$ cat src/rtl/memory_stage_access_if.sv
// Bundle between the memory stage, data-memory ports A/B and the memory/writeback register.
// misaligned_fault exists only when VEC_ALIGN_CHECK_EN is defined.
interface memory_stage_access_if #(
   parameter int ADDR_W = 16,
   parameter int VEC_W  = 128,
   parameter int BEAT_W = 32
);
   logic              valid_memory;
   logic              write_memory_enable_a_memory;
   logic              write_memory_enable_b_memory;
   logic [1:0]        select_writeback_data_mux_memory;
   logic [1:0]        select_writeback_vector_data_mux_memory;
   logic [ADDR_W-1:0] srcA_memory;
   logic [15:0]       srcB_memory;
   logic [VEC_W-1:0]  vector_srcB_memory;
   logic [ADDR_W-1:0] mem_a_addr;
   logic [7:0]        mem_a_wdata;
   logic              mem_a_we;
   logic [7:0]        mem_a_rdata;
   logic [ADDR_W-1:0] mem_b_addr;
   logic [BEAT_W-1:0] mem_b_wdata;
   logic              mem_b_we;
   logic [BEAT_W-1:0] mem_b_rdata;
   logic [7:0]        scalar_read_data;
   logic [VEC_W-1:0]  vector_read_data;
   logic              stall_memory;
   logic              mem_done;
`ifdef VEC_ALIGN_CHECK_EN
   logic              misaligned_fault;
`endif

   modport slave (
      input  valid_memory, write_memory_enable_a_memory, write_memory_enable_b_memory,
      input  select_writeback_data_mux_memory, select_writeback_vector_data_mux_memory,
      input  srcA_memory, srcB_memory, vector_srcB_memory, mem_a_rdata, mem_b_rdata,
      output mem_a_addr, mem_a_wdata, mem_a_we, mem_b_addr, mem_b_wdata, mem_b_we,
      output scalar_read_data, vector_read_data, stall_memory, mem_done
`ifdef VEC_ALIGN_CHECK_EN
      , output misaligned_fault
`endif
   );

   modport master (
      output valid_memory, write_memory_enable_a_memory, write_memory_enable_b_memory,
      output select_writeback_data_mux_memory, select_writeback_vector_data_mux_memory,
      output srcA_memory, srcB_memory, vector_srcB_memory, mem_a_rdata, mem_b_rdata,
      input  mem_a_addr, mem_a_wdata, mem_a_we, mem_b_addr, mem_b_wdata, mem_b_we,
      input  scalar_read_data, vector_read_data, stall_memory, mem_done
`ifdef VEC_ALIGN_CHECK_EN
      , input misaligned_fault
`endif
   );
endinterface

$ cat src/rtl/memory_stage_access.sv
// Memory-stage access engine: scalar byte port A, multi-beat vector port B, pipeline stall/done.
// Optional VEC_ALIGN_CHECK_EN rejects vector accesses whose base is not beat-group aligned.
module memory_stage_access #(
   parameter int ADDR_W = 16,
   parameter int VEC_W  = 128,
   parameter int BEAT_W = 32
) (
   input logic                  clk,
   input logic                  reset,
   memory_stage_access_if.slave bus
);
   localparam int BEATS = VEC_W / BEAT_W;
   localparam int CNT_W = (BEATS > 1) ? $clog2(BEATS) : 1;
   localparam logic [CNT_W-1:0] LAST_BEAT = CNT_W'(BEATS - 1);

   typedef enum logic [2:0] {IDLE, VST, VLD, VDRAIN, SWAIT} state_e;
   typedef logic [BEATS-1:0][BEAT_W-1:0] beats_t;

   state_e            state_q, state_d;
   logic [CNT_W-1:0]  cnt_q, cnt_d;
   logic [ADDR_W-1:0] base_q, base_d;
   beats_t            vec_q, vec_d;
   beats_t            cap_q, cap_d;
   beats_t            vout_q, vout_d;
   beats_t            vec_in, drain_vec;
   logic [7:0]        shold_q, shold_d;
   logic              sret_q, sret_d;

   logic sst_req, sld_req, vst_req, vld_req, lost_s, lost_v;
   logic vec_pend, scal_pend, busy;
   logic unused_srcb_hi;

   assign unused_srcb_hi = ^bus.srcB_memory[15:8];
   assign vec_in         = bus.vector_srcB_memory;

   // Stores win over loads on the same port; a lost load reports zero.
   assign sst_req = bus.write_memory_enable_a_memory;
   assign lost_s  = sst_req && (bus.select_writeback_data_mux_memory == 2'b01);
   assign sld_req = (bus.select_writeback_data_mux_memory == 2'b01) && !sst_req;
   assign lost_v  = bus.write_memory_enable_b_memory &&
                    (bus.select_writeback_vector_data_mux_memory == 2'b01);
`ifdef VEC_ALIGN_CHECK_EN
   logic misaligned;
   assign misaligned = (bus.write_memory_enable_b_memory ||
                        (bus.select_writeback_vector_data_mux_memory == 2'b01)) &&
                       (bus.srcA_memory[CNT_W-1:0] != '0);
`else
   logic misaligned;
   assign misaligned = 1'b0;
`endif
   assign vst_req = bus.write_memory_enable_b_memory && !misaligned;
   assign vld_req = (bus.select_writeback_vector_data_mux_memory == 2'b01) &&
                    !bus.write_memory_enable_b_memory && !misaligned;

   always_comb begin
      // NOTE: every signal gets a default before any branch so no latch is inferred.
      state_d   = state_q;
      cnt_d     = cnt_q;
      base_d    = base_q;
      vec_d     = vec_q;
      cap_d     = cap_q;
      vout_d    = vout_q;
      shold_d   = shold_q;
      sret_d    = 1'b0;
      vec_pend  = 1'b0;
      scal_pend = 1'b0;
      busy      = 1'b0;
      drain_vec = cap_q;
      bus.mem_a_addr       = '0;
      bus.mem_a_wdata      = '0;
      bus.mem_a_we         = 1'b0;
      bus.mem_b_addr       = '0;
      bus.mem_b_wdata      = '0;
      bus.mem_b_we         = 1'b0;
      bus.scalar_read_data = '0;
      bus.vector_read_data = '0;
      bus.stall_memory     = 1'b0;
      bus.mem_done         = 1'b0;
`ifdef VEC_ALIGN_CHECK_EN
      bus.misaligned_fault = 1'b0;
`endif
      if (!reset) begin
         bus.scalar_read_data = shold_q;
         bus.vector_read_data = vout_q;
         unique case (state_q)
            IDLE: if (bus.valid_memory) begin
               base_d = bus.srcA_memory;
               vec_d  = vec_in;
               cnt_d  = CNT_W'(1);
               sret_d = sld_req;
               if (sst_req || sld_req) bus.mem_a_addr = bus.srcA_memory;
               bus.mem_a_we    = sst_req;
               bus.mem_a_wdata = sst_req ? bus.srcB_memory[7:0] : 8'h00;
               if (lost_s) shold_d = '0;
               if (vst_req || vld_req) bus.mem_b_addr = bus.srcA_memory;
               bus.mem_b_we    = vst_req;
               bus.mem_b_wdata = vst_req ? vec_in[0] : '0;
               if (lost_v || misaligned) vout_d = '0;
               if (misaligned) bus.vector_read_data = '0;
`ifdef VEC_ALIGN_CHECK_EN
               bus.misaligned_fault = misaligned;
`endif
               vec_pend  = vld_req || (vst_req && (BEATS > 1));
               scal_pend = sld_req;
               if (vec_pend)     state_d = vst_req ? VST : VLD;
               else if (sld_req) state_d = SWAIT;
            end
            VST: begin
               bus.mem_b_addr  = base_q + ADDR_W'(cnt_q);
               bus.mem_b_we    = 1'b1;
               bus.mem_b_wdata = vec_q[cnt_q];
               cnt_d    = cnt_q + CNT_W'(1);
               vec_pend = (cnt_q != LAST_BEAT);
               if (!vec_pend) state_d = IDLE;
            end
            VLD: begin
               bus.mem_b_addr = base_q + ADDR_W'(cnt_q);
               cap_d[cnt_q - CNT_W'(1)] = bus.mem_b_rdata;
               cnt_d    = cnt_q + CNT_W'(1);
               vec_pend = 1'b1;
               if (cnt_q == LAST_BEAT) state_d = VDRAIN;
            end
            VDRAIN: begin
               // Top beat comes straight from the port in the completion cycle.
               drain_vec[BEATS-1]   = bus.mem_b_rdata;
               bus.vector_read_data = drain_vec;
               vout_d  = drain_vec;
               state_d = IDLE;
            end
            SWAIT:   state_d = IDLE;
            default: state_d = IDLE;
         endcase
         if (sret_q) begin
            bus.scalar_read_data = bus.mem_a_rdata;
            shold_d              = bus.mem_a_rdata;
         end
         busy             = (state_q != IDLE) || bus.valid_memory;
         bus.mem_done     = busy && !vec_pend && !scal_pend;
         bus.stall_memory = busy && !bus.mem_done;
      end
   end

   always_ff @(posedge clk) begin
      if (reset) begin
         state_q <= IDLE;
         cnt_q   <= '0;
         base_q  <= '0;
         vec_q   <= '0;
         cap_q   <= '0;
         vout_q  <= '0;
         shold_q <= '0;
         sret_q  <= 1'b0;
      end else begin
         state_q <= state_d;
         cnt_q   <= cnt_d;
         base_q  <= base_d;
         vec_q   <= vec_d;
         cap_q   <= cap_d;
         vout_q  <= vout_d;
         shold_q <= shold_d;
         sret_q  <= sret_d;
      end
   end
endmodule

$ cat src/flat_wrapper.sv
// flat-port wrapper written by rule: the top's interface ports become plain ports
module memory_stage_access_flat 
#(
   parameter int ADDR_W = 16,
   parameter int VEC_W  = 128,
   parameter int BEAT_W = 32
)
  (clk, reset, bus_valid_memory, bus_write_memory_enable_a_memory, bus_write_memory_enable_b_memory, bus_select_writeback_data_mux_memory, bus_select_writeback_vector_data_mux_memory, bus_srcA_memory, bus_srcB_memory, bus_vector_srcB_memory, bus_mem_a_rdata, bus_mem_b_rdata, bus_mem_a_addr, bus_mem_a_wdata, bus_mem_a_we, bus_mem_b_addr, bus_mem_b_wdata, bus_mem_b_we, bus_scalar_read_data, bus_vector_read_data, bus_stall_memory, bus_mem_done);
  memory_stage_access_if #(.ADDR_W(ADDR_W), .VEC_W(VEC_W), .BEAT_W(BEAT_W)) bus_i ();
  input logic clk;
  input logic reset;
  input wire logic [$bits(bus_i.valid_memory)-1:0] bus_valid_memory;
  input wire logic [$bits(bus_i.write_memory_enable_a_memory)-1:0] bus_write_memory_enable_a_memory;
  input wire logic [$bits(bus_i.write_memory_enable_b_memory)-1:0] bus_write_memory_enable_b_memory;
  input wire logic [$bits(bus_i.select_writeback_data_mux_memory)-1:0] bus_select_writeback_data_mux_memory;
  input wire logic [$bits(bus_i.select_writeback_vector_data_mux_memory)-1:0] bus_select_writeback_vector_data_mux_memory;
  input wire logic [$bits(bus_i.srcA_memory)-1:0] bus_srcA_memory;
  input wire logic [$bits(bus_i.srcB_memory)-1:0] bus_srcB_memory;
  input wire logic [$bits(bus_i.vector_srcB_memory)-1:0] bus_vector_srcB_memory;
  input wire logic [$bits(bus_i.mem_a_rdata)-1:0] bus_mem_a_rdata;
  input wire logic [$bits(bus_i.mem_b_rdata)-1:0] bus_mem_b_rdata;
  output wire logic [$bits(bus_i.mem_a_addr)-1:0] bus_mem_a_addr;
  output wire logic [$bits(bus_i.mem_a_wdata)-1:0] bus_mem_a_wdata;
  output wire logic [$bits(bus_i.mem_a_we)-1:0] bus_mem_a_we;
  output wire logic [$bits(bus_i.mem_b_addr)-1:0] bus_mem_b_addr;
  output wire logic [$bits(bus_i.mem_b_wdata)-1:0] bus_mem_b_wdata;
  output wire logic [$bits(bus_i.mem_b_we)-1:0] bus_mem_b_we;
  output wire logic [$bits(bus_i.scalar_read_data)-1:0] bus_scalar_read_data;
  output wire logic [$bits(bus_i.vector_read_data)-1:0] bus_vector_read_data;
  output wire logic [$bits(bus_i.stall_memory)-1:0] bus_stall_memory;
  output wire logic [$bits(bus_i.mem_done)-1:0] bus_mem_done;
  assign bus_i.valid_memory = bus_valid_memory;
  assign bus_i.write_memory_enable_a_memory = bus_write_memory_enable_a_memory;
  assign bus_i.write_memory_enable_b_memory = bus_write_memory_enable_b_memory;
  assign bus_i.select_writeback_data_mux_memory = bus_select_writeback_data_mux_memory;
  assign bus_i.select_writeback_vector_data_mux_memory = bus_select_writeback_vector_data_mux_memory;
  assign bus_i.srcA_memory = bus_srcA_memory;
  assign bus_i.srcB_memory = bus_srcB_memory;
  assign bus_i.vector_srcB_memory = bus_vector_srcB_memory;
  assign bus_i.mem_a_rdata = bus_mem_a_rdata;
  assign bus_i.mem_b_rdata = bus_mem_b_rdata;
  assign bus_mem_a_addr = bus_i.mem_a_addr;
  assign bus_mem_a_wdata = bus_i.mem_a_wdata;
  assign bus_mem_a_we = bus_i.mem_a_we;
  assign bus_mem_b_addr = bus_i.mem_b_addr;
  assign bus_mem_b_wdata = bus_i.mem_b_wdata;
  assign bus_mem_b_we = bus_i.mem_b_we;
  assign bus_scalar_read_data = bus_i.scalar_read_data;
  assign bus_vector_read_data = bus_i.vector_read_data;
  assign bus_stall_memory = bus_i.stall_memory;
  assign bus_mem_done = bus_i.mem_done;
  memory_stage_access #(.ADDR_W(ADDR_W), .VEC_W(VEC_W), .BEAT_W(BEAT_W)) u_core (.clk(clk), .reset(reset), .bus(bus_i));
endmodule
$ cat config.mk
export PLATFORM = asap7
export DESIGN_NAME = memory_stage_access_flat
export DESIGN_NICKNAME = d
export VERILOG_FILES = /design/src/rtl/memory_stage_access_if.sv /design/src/rtl/memory_stage_access.sv /design/src/flat_wrapper.sv
export SDC_FILE = /design/constraint.sdc
export NUM_CORES = 1
export LEC_CHECK = 0
export ABC_AREA = 1
export BUFFER_PORTS_ARGS = -buffer_cell BUFx2_ASAP7_75t_R
export CAP_MARGIN = 20
export CORE_ASPECT_RATIO = 0.7
export CORE_MARGIN = 1
export CORE_UTILIZATION = 40
export CORNER = TC
export DETAILED_ROUTE_END_ITERATION = 8
export PLACE_DENSITY = 0.65
export RECOVER_POWER = 50
export SLEW_MARGIN = 40
export SYNTH_ARGS = -nofsm -noshare
export SYNTH_HDL_FRONTEND = slang
export SYNTH_SLANG_ARGS = --single-unit
$ cat constraint.sdc
# times in ps, capacitances in fF
create_clock -name clk -period 481 [get_ports clk]
set_input_delay 96.2 -clock clk [delete_from_list [all_inputs] [get_ports clk]]
set_output_delay 96.2 -clock clk [all_outputs]
set_load 5 [all_outputs]
# Yosys cells after proc, flatten, opt, wreduce, memory -nomap -nowiden
# Index checks and enable logic that the tools add are counted.
[op_classes]
add_sub_neg = 3
mul = 0
div_mod_pow = 0
order_cmp = 3
eq_ne = 12
shifts = 0
mux = 55
n_bitwise = 0
reduce_logical = 29
[op_table]
columns = ["cell", "count"]
rows = [
  ["$mux 128", 4],
  ["$pmux 128 s2", 1],
  ["$mux 32", 5],
  ["$bwmux 128", 1],
  ["$mux 16", 7],
  ["$mux 8", 10],
  ["$bmux 32 s2", 1],
  ["$demux 32 s2", 1],
  ["$pmux 32 s2", 1],
  ["$pmux 16 s2", 1],
  ["$add 16x2->16", 1],
  ["$mux 3", 5],
  ["$mux 1", 12],
  ["$reduce_bool 2->1", 5],
  ["$pmux 3 s3", 1],
  ["$logic_and 1x1->1", 8],
  ["$eq 3x2->1 const B", 2],
  ["$lt 2x3->1 const B", 2],
  ["$ne 2x2->1 const B", 3],
  ["$reduce_and 3->1", 2],
  ["$logic_not 1->1", 5],
  ["$eq 2x1->1 const B", 2],
  ["$mux 2", 2],
  ["$ne 2x1->1 const B", 2],
  ["other kinds (15)", 18],
]
[word_totals]
regBits = 414
latch_bits = 0
mem_bits_rw = 0
rom_bits = 0
output_inout_bits = 212
mem_count = 0

# Depth between registers and ports, before layout
# Gate-level depths: netlist of run 1.
[logic_depth]
word_depth = 12
mapped_depth = 11

# Worst setup path before layout of run 1
# OpenSTA, ideal clock, no wires.
[synth_timing]
path_type = "flip-flop to output port"
from = "register u_core.cnt_q[0]"
to = "output port bus_mem_b_addr[13]"
arrival_time_ps = 353.8
required_ps = 384.8
setup_slack_ps = 31.0
stages_incl_launch_ff = 12
path_cell_list = "DFFHQNx1 BUFx3 BUFx2 NOR2x1 INVx1 FAx1 NAND3x1 NOR2x1 NAND3x1 AND2x2 NAND2x1 AOI21x1"
[synth_between]
elab_chain_cells = 3
[synth_lines]
columns = ["item", "line_no", "text"]
rows = [
  ["from (decl)", "memory_stage_access.sv:20", "logic [CNT_W-1:0] cnt_q, cnt_d;"],
  ["from (signal assigned)", "memory_stage_access.sv:155", "cnt_q <= cnt_d;"],
  ["$add 16x2->16", "memory_stage_access.sv:109, memory_stage_access.sv:117", ""],
  ["$pmux 16 s2", "memory_stage_access.sv:85", "unique case (state_q)"],
  ["$mux 16", "memory_stage_access.sv:82", "if (!reset) begin"],
  ["to (decl)", "flat_wrapper.sv:25", "output wire logic [$bits(bus_i.mem_b_addr)-1:0] bus_mem_b_addr;"],
]
# No other way between the ends.

# Worst setup path after layout of run 1
[layout_timing]
from = "register u_core.cnt_q[0]"
to = "output port bus_mem_b_addr[11]"
# The elaborated chain is that of the path after synthesis.

==> qor.yml, run 1 <==
p_leak_uw: 0.354
cp_data_arrival_time_ps: 396
rows: 82
crit_required_ps: 385
hold_viol: 0
rsz0062_at_grt: "yes"
grt_pass1_wl_mm: 11.2
synth_cell_types: 27
synth_flop_cell: "DFFHQNx1"
gr-total-overflow: 0
syn_inst: 2312
fin_nets: 2864
worst_pin_slew_ps: 382
finish.utilization_pct: 47.3
timing.rr.start: "u_core.state_q[1]$_SDFFE_PP0P_"
area_growth_pct: 16.7
dp_hpwl_mm: 5.29
p_clk_share_pct: 33.0
drtIter0Drc: 558
route.detailed.wl_per_inst_um: 2.65
violations: "max-slew violations, negative setup slack"
io_pins: 421
syn_avg_cell_area_um2: 0.124
ant_nets: 0
critPathLaunch: "u_core.cnt_q[0]$_SDFFE_PP0P_"
combPwrFrac_pct: 20.5
finalMaxSlewViolations: 143
crit_path_max_incr_delay_ps: 61
wl_m4_um: 750
crit_path_end: "bus_mem_b_addr[11]"
finalCritPeriodShare_pct: 102
clock_path_buffers: 3
yosys_warnings: 1
io_buffer_count: 412
pwr-share-seq_pct: 46.5
cts_tree: "built"
switching_share_pct: 28.8
cp_slowest_cell: "DFFHQNx1"
insertion_delay_ps: 96
r2r_end: "u_core.vec_q[101]$_SDFFE_PP0P_"
layout-drive-gt1-share_pct: 45.3
clk_pin_slew_ps: 18
syn_area_um2: 287
ys_async_sr_fraction_pct: 0
ir_worst_vdd_uv: 2970
synth_largest_area_cell: "DFFHQNx1"
fin_skew_ps: 11.3
yosys-top-cells-count: "NOR2x1 (449), DFFHQNx1 (382), OA21x2 (304)"
synth_area_leaders: "DFFHQNx1 (39%), NOR2x1 (14%), OA21x2 (11%), OA211x2 (7.8%), NAND2x1 (6.7%)"
cts_buffers: 22
cts_max_level: 1
ys_ff_latch: 382
grt_util_all_layers_pct: 10.5
die_w_um: 34.0
post-synth-top-area-fraction_pct: 38.9
m2Wirelength_mm: 3.10
die_y_um: 24.4
initial_utilization_pct: 40.5
gp_congestion: 0.568
setup_tns_ps: -200
fin_ws_ps: -10.9
dr.pass1.iters: 4
cp_max_fo: 6
end_kind: "output pin"
vias_per_cell: 7.54
cp_cell_sequence: "NOR2x1, INVx2, FAx1, NAND3x1, BUFx3, NOR2x2, NAND3x2, NOR2x1, OAI21x1, AOI21x1, BUFx3"
clockRootBuffer: "BUFx8"
grt_max_degree: 79
cap_violations: 0
synth_fp_nets: 2522
routed-via-count: 21690
holdWs_ps: 31.0
ys_seq_area_share_pct: 38.9
cts_sinks: 382
power_density_nw_per_um2: 6750
crit_type: "register to output pin"
synth.most_common_cell: "NOR2x1"
fillCellCount: 3581
final-setup-viol-count: 53
wirelength_mm: 7.62
holdBufCountCts: 0
multi_input_area_um2: 153
hold_path_class: "primary input to register"
worstRegToRegCells: 5
p_int_uw: 1610
relSlewSlack_pct: -19.3
die_area_um2: 830
grt_pass1_vias: 19945
regArea_um2: 111
fmax_ghz: 2.03
finalCriticalPeriod_ps: 492
route.m3.wl_mm: 3.41
power_switching_uw: 651
r2r_slack_ps: 7
status: "finished, violations left"
cp-start-kind: "register"
drc: 0
power.total_uw: 2260
diodes: 0
core_area_um2: 708
-- layout make-up --
type | count | area share [%]
Clock buffer | 32 | 2.61
Clock inverter | 8 | 0.362
Inverter | 177 | 2.42
Multi-Input combinational cell | 1561 | 45.8
Sequential cell | 382 | 33.3
Tap cell | 206 | 1.80
Timing Repair Buffer | 509 | 13.7
Timing Repair inverter | 1 | 0.0261
-- power groups by stage --
stage | combinational, uW | sequential, uW | clock [uW]
floorplan | 372 | 1080 | 0
global placement | 440 | 1080 | 0
detailed placement | 447 | 1080 | 0
CTS | 459 | 1050 | 751
global route | 483 | 1050 | 778
finish | 464 | 1050 | 746
-- cells by family after synthesis --
kind of cell	after synthesis	synth area share [%]
AND/OR/NAND/NOR	841	26.0
adder cells (fa/ha/maj)	1	0.0712
AO/OA/AOI/OAI	719	26.9
flip-flops	382	38.9
buffers and inverters	369	8.21
-- routing by layer --
| metal | track usage, % | vias to the layer above | part of all wire [%] |
|---|---|---|---|
| M7 | 0 | - | 0 |
| M6 | 0.223 | 2 | 0.20 |
| M5 | 2.53 | 12 | 4.4 |
| M4 | 3.35 | 321 | 9.8 |
| M3 | 19.8 | 1316 | 45 |
| M2 | 25.5 | 11754 | 41 |
| M1 | - | 8285 | - |
-- state kept, by name, indices dropped and copies added (netlist names) --
name	flops
u_core.sret_q	1
u_core.shold_q	8
u_core.vout_q	128
u_core.vec_q	128
u_core.cap_q	96
u_core.cnt_q	2
u_core.state_q	3
u_core.base_q	16
-- stage by stage --
step | area, um2 | worst slack (ps) | cells
6_report | 335 | -10.9 | 2876
5_1_grt | 335 | -32.7 | 2876
3_3_place_gp | 313 | 40.1 | 2787
4_1_cts | 327 | -20.3 | 2840
2_1_floorplan | 287 | 31.0 | 2312
3_5_place_dp | 314 | 35.0 | 2789
-- cells in the final DEF (no fill, tap or decap), drive strengths merged --
cell,count
CKINVDC,2
AND4,1
OAI21,4
NOR3,3
AO21,119
BUF,541
OR3,9
OA21,304
OA22,32
AOI21,65
NAND2,222
AND2,89
NOR2,453
INV,184
AO22,1
FA,1
NAND3,6
DFFHQN,382
AOI211,2
OR2,1
AND3,57
OA211,192
-- critical path, delay by kind of cell, from the launching register on --
kind,cells,cell delay (ps)
flops,1,61
simple gates,5,114
buf+inv,3,68
compound gates,2,27
fa+ha+maj,1,28
-- what timing repair did --
action,in CTS,in global routing
resized for setup,68,161
pin swaps,10,12
setup buffers,9,20
cloned,2,16
endpoints found under the setup margin,176,176
-- how the worst min path moves through the flow --
stage | from | to | slack [ps] | depth (start not counted)
floorplan | u_core.state_q[2]$_SDFFE_PP0P_ | u_core.state_q[2]$_SDFFE_PP0P_ | 73 | 3
global placement | u_core.state_q[2]$_SDFFE_PP0P_ | u_core.state_q[2]$_SDFFE_PP0P_ | 75 | 3
detailed placement | u_core.vec_q[18]$_SDFFE_PP0P_ | u_core.vec_q[18]$_SDFFE_PP0P_ | 75 | 2
CTS | bus_vector_srcB_memory[64] | u_core.vec_q[64]$_SDFFE_PP0P_ | 22 | 2
global route | bus_vector_srcB_memory[86] | u_core.vec_q[86]$_SDFFE_PP0P_ | 25 | 2
finish | bus_vector_srcB_memory[117] | u_core.vec_q[117]$_SDFFE_PP0P_ | 31 | 2
(Power assumes the default switching activity.)
==> run 2, diff against run 1 <==
--- a/config.mk
+++ b/config.mk
@@ -6,14 +6,14 @@
 export NUM_CORES = 1
 export LEC_CHECK = 0
 export ABC_AREA = 1
-export BUFFER_PORTS_ARGS = -buffer_cell BUFx2_ASAP7_75t_R
 export CAP_MARGIN = 20
 export CORE_ASPECT_RATIO = 0.7
 export CORE_MARGIN = 1
 export CORE_UTILIZATION = 40
 export CORNER = TC
 export DETAILED_ROUTE_END_ITERATION = 8
-export PLACE_DENSITY = 0.65
+export DONT_BUFFER_PORTS = 1
+export PLACE_DENSITY = 0.6
 export RECOVER_POWER = 50
 export SLEW_MARGIN = 40
 export SYNTH_ARGS = -nofsm -noshare
==> run 2 against run 1 <==
Compared with the run above:
- the run still ends with max-slew violations, negative setup slack unresolved
- combinational power down 10%
- sequential power hardly changed
- worst setup slack improved by 8.5 ps
- core utilization shrank 4.5 points
- critical path type unchanged
- count of clock-buffer cells in the layout is 1 lower
- non-clock buffer count decreased by 429
- die area did not move
- clock power grew 0.9%
- routed wire length shrank 4.3%
- critical path depth shrank 4
==> qor.yml, run 2 (synthesis gave the netlist of run 1 again) <==
status: "finished, violations left"  # unchanged
violations: "max-slew violations, negative setup slack"  # unchanged
route.detailed.wl_per_inst_um: 2.98  # was 2.65 um
drtIter0Drc: 443  # was 558
power_switching_uw: 636  # was 651 uW
wirelength_mm: 7.29  # was 7.62 mm
cap_violations: 0  # unchanged
use_m2_pct: 22.8  # was 25.5%
worstRegToRegCells: 8  # was 5
cts_buffers: 22  # unchanged
cp_data_arrival_time_ps: 387  # was 396 ps
clock_path_buffers: 3  # unchanged
die_area_um2: 830  # unchanged
holdWs_ps: 11.8  # was 31.0 ps
io_pins: 421  # unchanged
setup_tns_ps: -2.40  # was -200 ps
final_common_cell: "NOR2x1"  # unchanged
ant_nets: 0  # unchanged
cts_max_level: 1  # unchanged
layout_common_cells: "NOR2x1 (408), DFFHQNx1 (381), OA21x2 (304)"  # was NOR2x1 (428), DFFHQNx1 (381), BUFx2 (352)
ir_worst_vdd_uv: 3740  # was 2970 uV
relSlewSlack_pct: -6.45  # was -19.3%
grt_use_m4_pct: 4.42  # was 3.35%
drc: 0  # unchanged
cts_sinks: 382  # unchanged
insertion_delay_ps: 96  # about the same
grt_busiest_layer: "M2"  # unchanged
gr-usage-m3_pct: 17.9  # was 19.8%
hold_path_class: "primary input to register"  # unchanged
stdcell_count: 2445  # was 2876
finalCritPeriodShare_pct: 100  # was 102%
fin_skew_ps: 10.4  # was 11.3 ps
pwr-share-seq_pct: 47.3  # was 46.5%
fin_nets: 2434  # was 2864
cp_max_fo: 6  # unchanged
combPwrFrac_pct: 18.7  # was 20.5%
end_kind: "output pin"  # unchanged
p_leak_uw: 0.303  # was 0.354 uW
layout-drive-gt1-share_pct: 35.6  # was 45.3%
power_density_nw_per_um2: 7320  # was 6750 nW/um2
fin_ws_ps: -2.40  # was -10.9 ps
cp-start-kind: "register"  # unchanged
dp_cells: 2371  # was 2789
final-setup-viol-count: 1  # was 53
reg_top3: "u_core.vec_q (128), u_core.vout_q (128), u_core.cap_q (96)"  # unchanged
fmax_ghz: 2.07  # was 2.03 GHz
initial_utilization_pct: 40.5  # unchanged
grt_pass1_wl_mm: 10.5  # was 11.2 mm
die_w_um: 34.0  # unchanged
hold_viol: 0  # unchanged
grt_util_all_layers_pct: 9.98  # was 10.5%
grt_pass1_vias: 17661  # was 19945
place_ws_ps: 19.3  # was 35.0 ps
cts_tree: "built"  # unchanged
vias_per_cell: 7.99  # was 7.54
gr-total-overflow: 0  # unchanged
holdPathStages: 1  # was 2
rows: 82  # unchanged
multi_input_area_um2: 155  # was 153 um2
gp_congestion: 0.592  # was 0.568
r2r_slack_ps: 23  # was 7 ps
area_growth_pct: 5.68  # was 16.7%
dr.pass1.iters: 6  # was 4
p_int_uw: 1580  # was 1610 uW
worst_pin_slew_ps: 341  # was 382 ps
finalMaxSlewViolations: 32  # was 143
clk_pin_slew_ps: 23  # was 18 ps
crit_required_ps: 385  # about the same
finalCriticalPeriod_ps: 483  # was 492 ps
switching_share_pct: 28.7  # was 28.8%
core_area_um2: 708  # unchanged
regArea_um2: 111  # unchanged
routed-via-count: 19544  # was 21690
diodes: 0  # unchanged
clockRootBuffer: "BUFx8"  # unchanged
fillCellCount: 3451  # was 3581
grt_max_degree: 112  # was 79
die_y_um: 24.4  # unchanged
io_buffer_count: 0  # was 412
dp_hpwl_mm: 4.89  # was 5.29 mm
crit_type: "register to output pin"  # unchanged
rsz0062_at_grt: "yes"  # unchanged
p_clk_share_pct: 33.9  # was 33.0%
## run 2: changes by cell type in the layout (fill, tap and decap cells not counted), sizes merged
cell     previous run  this run
BUF               541       111
CKINVDC             2         1
## run 2: per-stage QoR
stage	utilization [%]	total power (uW)	instance area (um2)
after floorplan	-	1450	287
after global placement	40.0	1480	283
after detailed placement	40.1	1480	284
after CTS	41.8	2220	296
after global routing	42.8	2270	303
final	42.8	2220	303
## run 2: power groups by stage
stage	clock network (uW)	logic, uW	registers (uW)
floorplan	0	372	1080
global placement	0	394	1080
detailed placement	0	400	1080
CTS	763	410	1050
global route	790	434	1050
finish	753	416	1050
## run 2: worst paths after layout
kind | startpoint | endpoint
worst max register to register | u_core.state_q[1]$_SDFFE_PP0P_ | u_core.vout_q[59]$_SDFFE_PP0P_
worst max-delay path | u_core.cnt_q[1]$_SDFFE_PP0P_ | bus_mem_b_addr[5]
worst min register to register | u_core.cap_q[78]$_SDFFE_PP0P_ | u_core.vout_q[78]$_SDFFE_PP0P_
worst min-delay path | bus_vector_srcB_memory[69] | u_core.vec_q[69]$_SDFFE_PP0P_
## run 2: critical path: stages, from the launching register on
cell      delay [ps]
DFFHQNx2          80
FAx1              48
NAND3x1           30
BUFx6f            30
BUFx6f            19
AND2x4            17
OR3x1             32
AOI21x1           32
## run 2: metal layers
layer  vias up  share of wire (%)  routed length, um
M1        7422                  -                  -
M6           2                  0                  0
M4         323                 11                815
M5           4                7.4                543
M3        1165                 42               3080
M2       10628                 39               2850
M7           -              0.027                  2
## run 2: area by class of cell
class	count	area share [%]
Clock buffer	31	2.92
Clock inverter	8	0.322
Inverter	177	2.65
Multi-Input combinational cell	1561	51.3
Sequential cell	382	36.8
Tap cell	206	1.98
Timing Repair Buffer	80	4.08
## run 2: repair_timing
action | 4_1_cts | 5_1_grt
endpoints found under the hold margin | 5 | 0
hold buffers | 1 | 0
pin swaps | 11 | 17
gates resized for setup | 26 | 71
gates cloned | 0 | 8
setup endpoints to repair | 173 | 154
setup buffers | 15 | 8
==> run 3, diff against run 2 <==
--- a/config.mk
+++ b/config.mk
@@ -7,7 +7,7 @@
 export LEC_CHECK = 0
 export ABC_AREA = 1
 export CAP_MARGIN = 20
-export CORE_ASPECT_RATIO = 0.7
+export CORE_ASPECT_RATIO = 0.6
 export CORE_MARGIN = 1
 export CORE_UTILIZATION = 40
 export CORNER = TC
==> constraint.sdc (replaced) <==
# times in ps, capacitances in fF
create_clock -name clk -period 590 [get_ports clk]
set_input_delay 118 -clock clk [delete_from_list [all_inputs] [get_ports clk]]
set_output_delay 118 -clock clk [all_outputs]
set_load 5 [all_outputs]
==> run 3 against run 2 <==
Compared with the run above:
- the flow now finishes without violations
- count of clock-buffer cells in the layout down 1
- worst hold slack better by 8.2 ps
- sequential power shrank 18%
- die area increased by 0.22%
- clock power decreased by 30%
- combinational power fell by 21%
- first-iteration DRC count is 11% higher
- critical path depth is 1 lower
- sequential cell count stayed put
- core utilization fell by 1.8 points
- via count grew 0.58%
- critical endpoint is now bus_mem_b_wdata[23]
- largest cell class unchanged
==> qor.yml, run 3 (synthesis gave the netlist of run 1 again) <==
reg_top3: "u_core.vec_q (128), u_core.vout_q (128), u_core.cap_q (96)"  # unchanged
dp_cells: 2348  # was 2371
gp_congestion: 0.587  # was 0.592
finalMaxSlewViolations: 0  # was 32
final_cell_area_um2: 290  # was 303 um2
cts_max_level: 1  # unchanged
relSlewSlack_pct: 13.2  # was -6.45%
dp_hpwl_mm: 5.23  # was 4.89 mm
holdBufCountCts: 0  # was 1
finalCritPeriodShare_pct: 96.2
holdWs_ps: 20.0  # was 11.8 ps
multi_input_area_um2: 152  # was 155 um2
io_buffer_count: 0  # unchanged
route.detailed.wl_per_inst_um: 3.11  # was 2.98 um
worst_pin_slew_ps: 278  # was 341 ps
ir_worst_vdd_uv: 2070  # was 3740 uV
p_clk_share_pct: 30.8  # was 33.9%
end_kind: "output pin"  # unchanged
clock_path_buffers: 3  # unchanged
rsz0062_at_grt: "no"  # was yes
finalCriticalPeriod_ps: 568
setup_tns_ps: 0  # was -2.40 ps
finish.utilization_pct: 41.0  # was 42.8%
cap_violations: 0  # unchanged
cp_data_arrival_time_ps: 450  # was 387 ps
detailed_place.area_um2: 281  # was 284 um2
cp-start-kind: "register"  # unchanged
final-setup-viol-count: 0  # was 1
cp_cell_sequence: "NOR2x1, INVx1, OA22x2, AOI21x1, AO21x1, AND2x2"  # was FAx1, NAND3x1, BUFx6f, BUFx6f, AND2x4, OR3x1, AOI21x1
hold_viol: 0  # unchanged
diodes: 0  # unchanged
power_density_nw_per_um2: 5900  # was 7320 nW/um2
ant_nets: 0  # unchanged
cts_sinks: 382  # unchanged
worstRegToRegCells: 8  # unchanged
crit_path_max_incr_delay_ps: 108  # was 80 ps
min_from: "reset"  # was bus_vector_srcB_memory[69]
drc: 0  # unchanged
timing.rr.start: "u_core.state_q[1]$_SDFFE_PP0P_"  # unchanged
grt_util_all_layers_pct: 10.3  # was 9.98%
die_area_um2: 831  # was 830 um2
cp_slowest_cell: "INVx1"  # was DFFHQNx2
wirelength_mm: 7.43  # was 7.29 mm
r2r_slack_ps: 36  # was 23 ps
clk_pin_slew_ps: 17  # was 23 ps
vias_per_cell: 8.23  # was 7.99
initial_utilization_pct: 40.5  # about the same
crit_buf_inv: 1  # was 2
gr-total-overflow: 0  # unchanged
holdPathStages: 1  # unchanged
io_pins: 421  # unchanged
power_switching_uw: 497  # was 636 uW
area_growth_pct: 1.26  # was 5.68%
cts_setup_buffers: 0  # was 15
critical-path-top-delay-family: "buffers and inverters"  # was flip-flops
stdcell_count: 2388  # was 2445
pwr-share-seq_pct: 50.1  # was 47.3%
crit_required_ps: 472  # was 385 ps
grt_pass1_wl_mm: 10.7  # was 10.5 mm
p_int_uw: 1210  # was 1580 uW
crit_type: "register to output pin"  # unchanged
regArea_um2: 111  # about the same
wl_m4_um: 986  # was 815 um
status: "finished, final reports clean"  # was finished, violations left
die_w_um: 36.6  # was 34.0 um
whs_endpoint: "u_core.cnt_q[1]$_SDFFE_PP0P_"  # was u_core.vec_q[69]$_SDFFE_PP0P_
r2r_end: "u_core.vout_q[117]$_SDFFE_PP0P_"  # was u_core.vout_q[59]$_SDFFE_PP0P_
layout_common_cells: "NOR2x1 (452), DFFHQNx1 (382), OA21x2 (304)"  # was NOR2x1 (408), DFFHQNx1 (381), OA21x2 (304)
route.m3.wl_mm: 2.89  # was 3.08 mm
rows: 76  # was 82
fillCellCount: 3395  # was 3451
drtIter0Drc: 492  # was 443
dr.pass1.iters: 5  # was 6
p_leak_uw: 0.280  # was 0.303 uW
fin_nets: 2398  # was 2434
cts_tree: "built"  # unchanged
clockRootBuffer: "BUFx8"  # unchanged
layout-drive-gt1-share_pct: 32.0  # was 35.6%
core_area_um2: 708  # about the same
insertion_delay_ps: 95  # was 96 ps
combPwrFrac_pct: 19.1  # was 18.7%
cp_max_fo: 32  # was 6
grt_pass1_vias: 17560  # was 17661
routed-via-count: 19658  # was 19544
grt_max_degree: 97  # was 112
final_common_cell: "NOR2x1"  # unchanged
m2Wirelength_mm: 3.02  # was 2.85 mm
cts_buffers: 21  # was 22
switching_share_pct: 29.0  # was 28.7%
fin_skew_ps: 11.1  # was 10.4 ps
fmax_ghz: 1.76
die_y_um: 22.7  # was 24.4 um
hold_path_class: "primary input to register"  # unchanged
## run 3: cell count changes in the layout (fill, tap and decap cells not counted), moves of 3 or more
cell	previous run	this run
INVx3	6	1
BUFx3	34	18
BUFx16f	28	21
BUFx6f	12	5
NOR2x2	45	1
INVx1	168	172
NOR2x1	408	452
BUFx24	9	3
AND2x2	75	89
BUFx12f	3	0
AND2x4	14	0
## run 3: timing repair
| action | in CTS | in global routing |
|---|---|---|
| endpoints found under the hold margin | 0 | 0 |
| resized for setup | 0 | 2 |
| endpoints found under the setup margin | 0 | 17 |
## run 3: layout make-up
cell class	count	share of cell area, %
Timing Repair Buffer	45	2.11
Inverter	177	2.71
Clock buffer	30	2.52
Tap cell	191	1.92
Clock inverter	2	0.161
Sequential cell	382	38.4
Multi-Input combinational cell	1561	52.2
## run 3: worst max-delay path by stage
| stage | start | end | slack [ps] | depth (start not counted) |
|---|---|---|---|---|
| finish | u_core.cnt_q[1]$_SDFFE_PP0P_ | bus_mem_b_wdata[23] | 22 | 6 |
| global route | u_core.cnt_q[0]$_SDFFE_PP0P_ | bus_mem_b_wdata[23] | 3 | 8 |
| CTS | u_core.cnt_q[0]$_SDFFE_PP0P_ | bus_mem_b_addr[13] | 5 | 9 |
| detailed placement | u_core.cnt_q[0]$_SDFFE_PP0P_ | bus_mem_b_addr[13] | 109 | 9 |
| global placement | u_core.cnt_q[0]$_SDFFE_PP0P_ | bus_mem_b_wdata[0] | 109 | 8 |
| floorplan | u_core.cnt_q[0]$_SDFFE_PP0P_ | bus_mem_b_addr[13] | 118 | 11 |
## run 3: power groups by stage
stage / Sequential, uW / Combinational, uW / Clock [uW]
4_1_cts: 858 / 320 / 534
3_3_place_gp: 884 / 317 / 0
6_report: 857 / 327 / 528
2_1_floorplan: 879 / 303 / 0
5_1_grt: 857 / 340 / 557
3_5_place_dp: 884 / 319 / 0
## run 3: metrics by stage
| stage | power [uW] | setup slack [ps] |
|---|---|---|
| finish | 1710 | 22.3 |
| global route | 1750 | 2.87 |
| CTS | 1710 | 4.74 |
| detailed placement | 1200 | 109 |
| global placement | 1200 | 109 |
| floorplan | 1180 | 118 |
## run 3: per-layer routing
layer,vias to the layer above,share of wire (%),track usage [%]
M3,1228,39,16.9
M4,358,13,5.96
M1,7347,-,-
M2,10709,41,24.5
M6,0,0.22,0.176
M7,-,0,0
M5,16,7.0,3.84
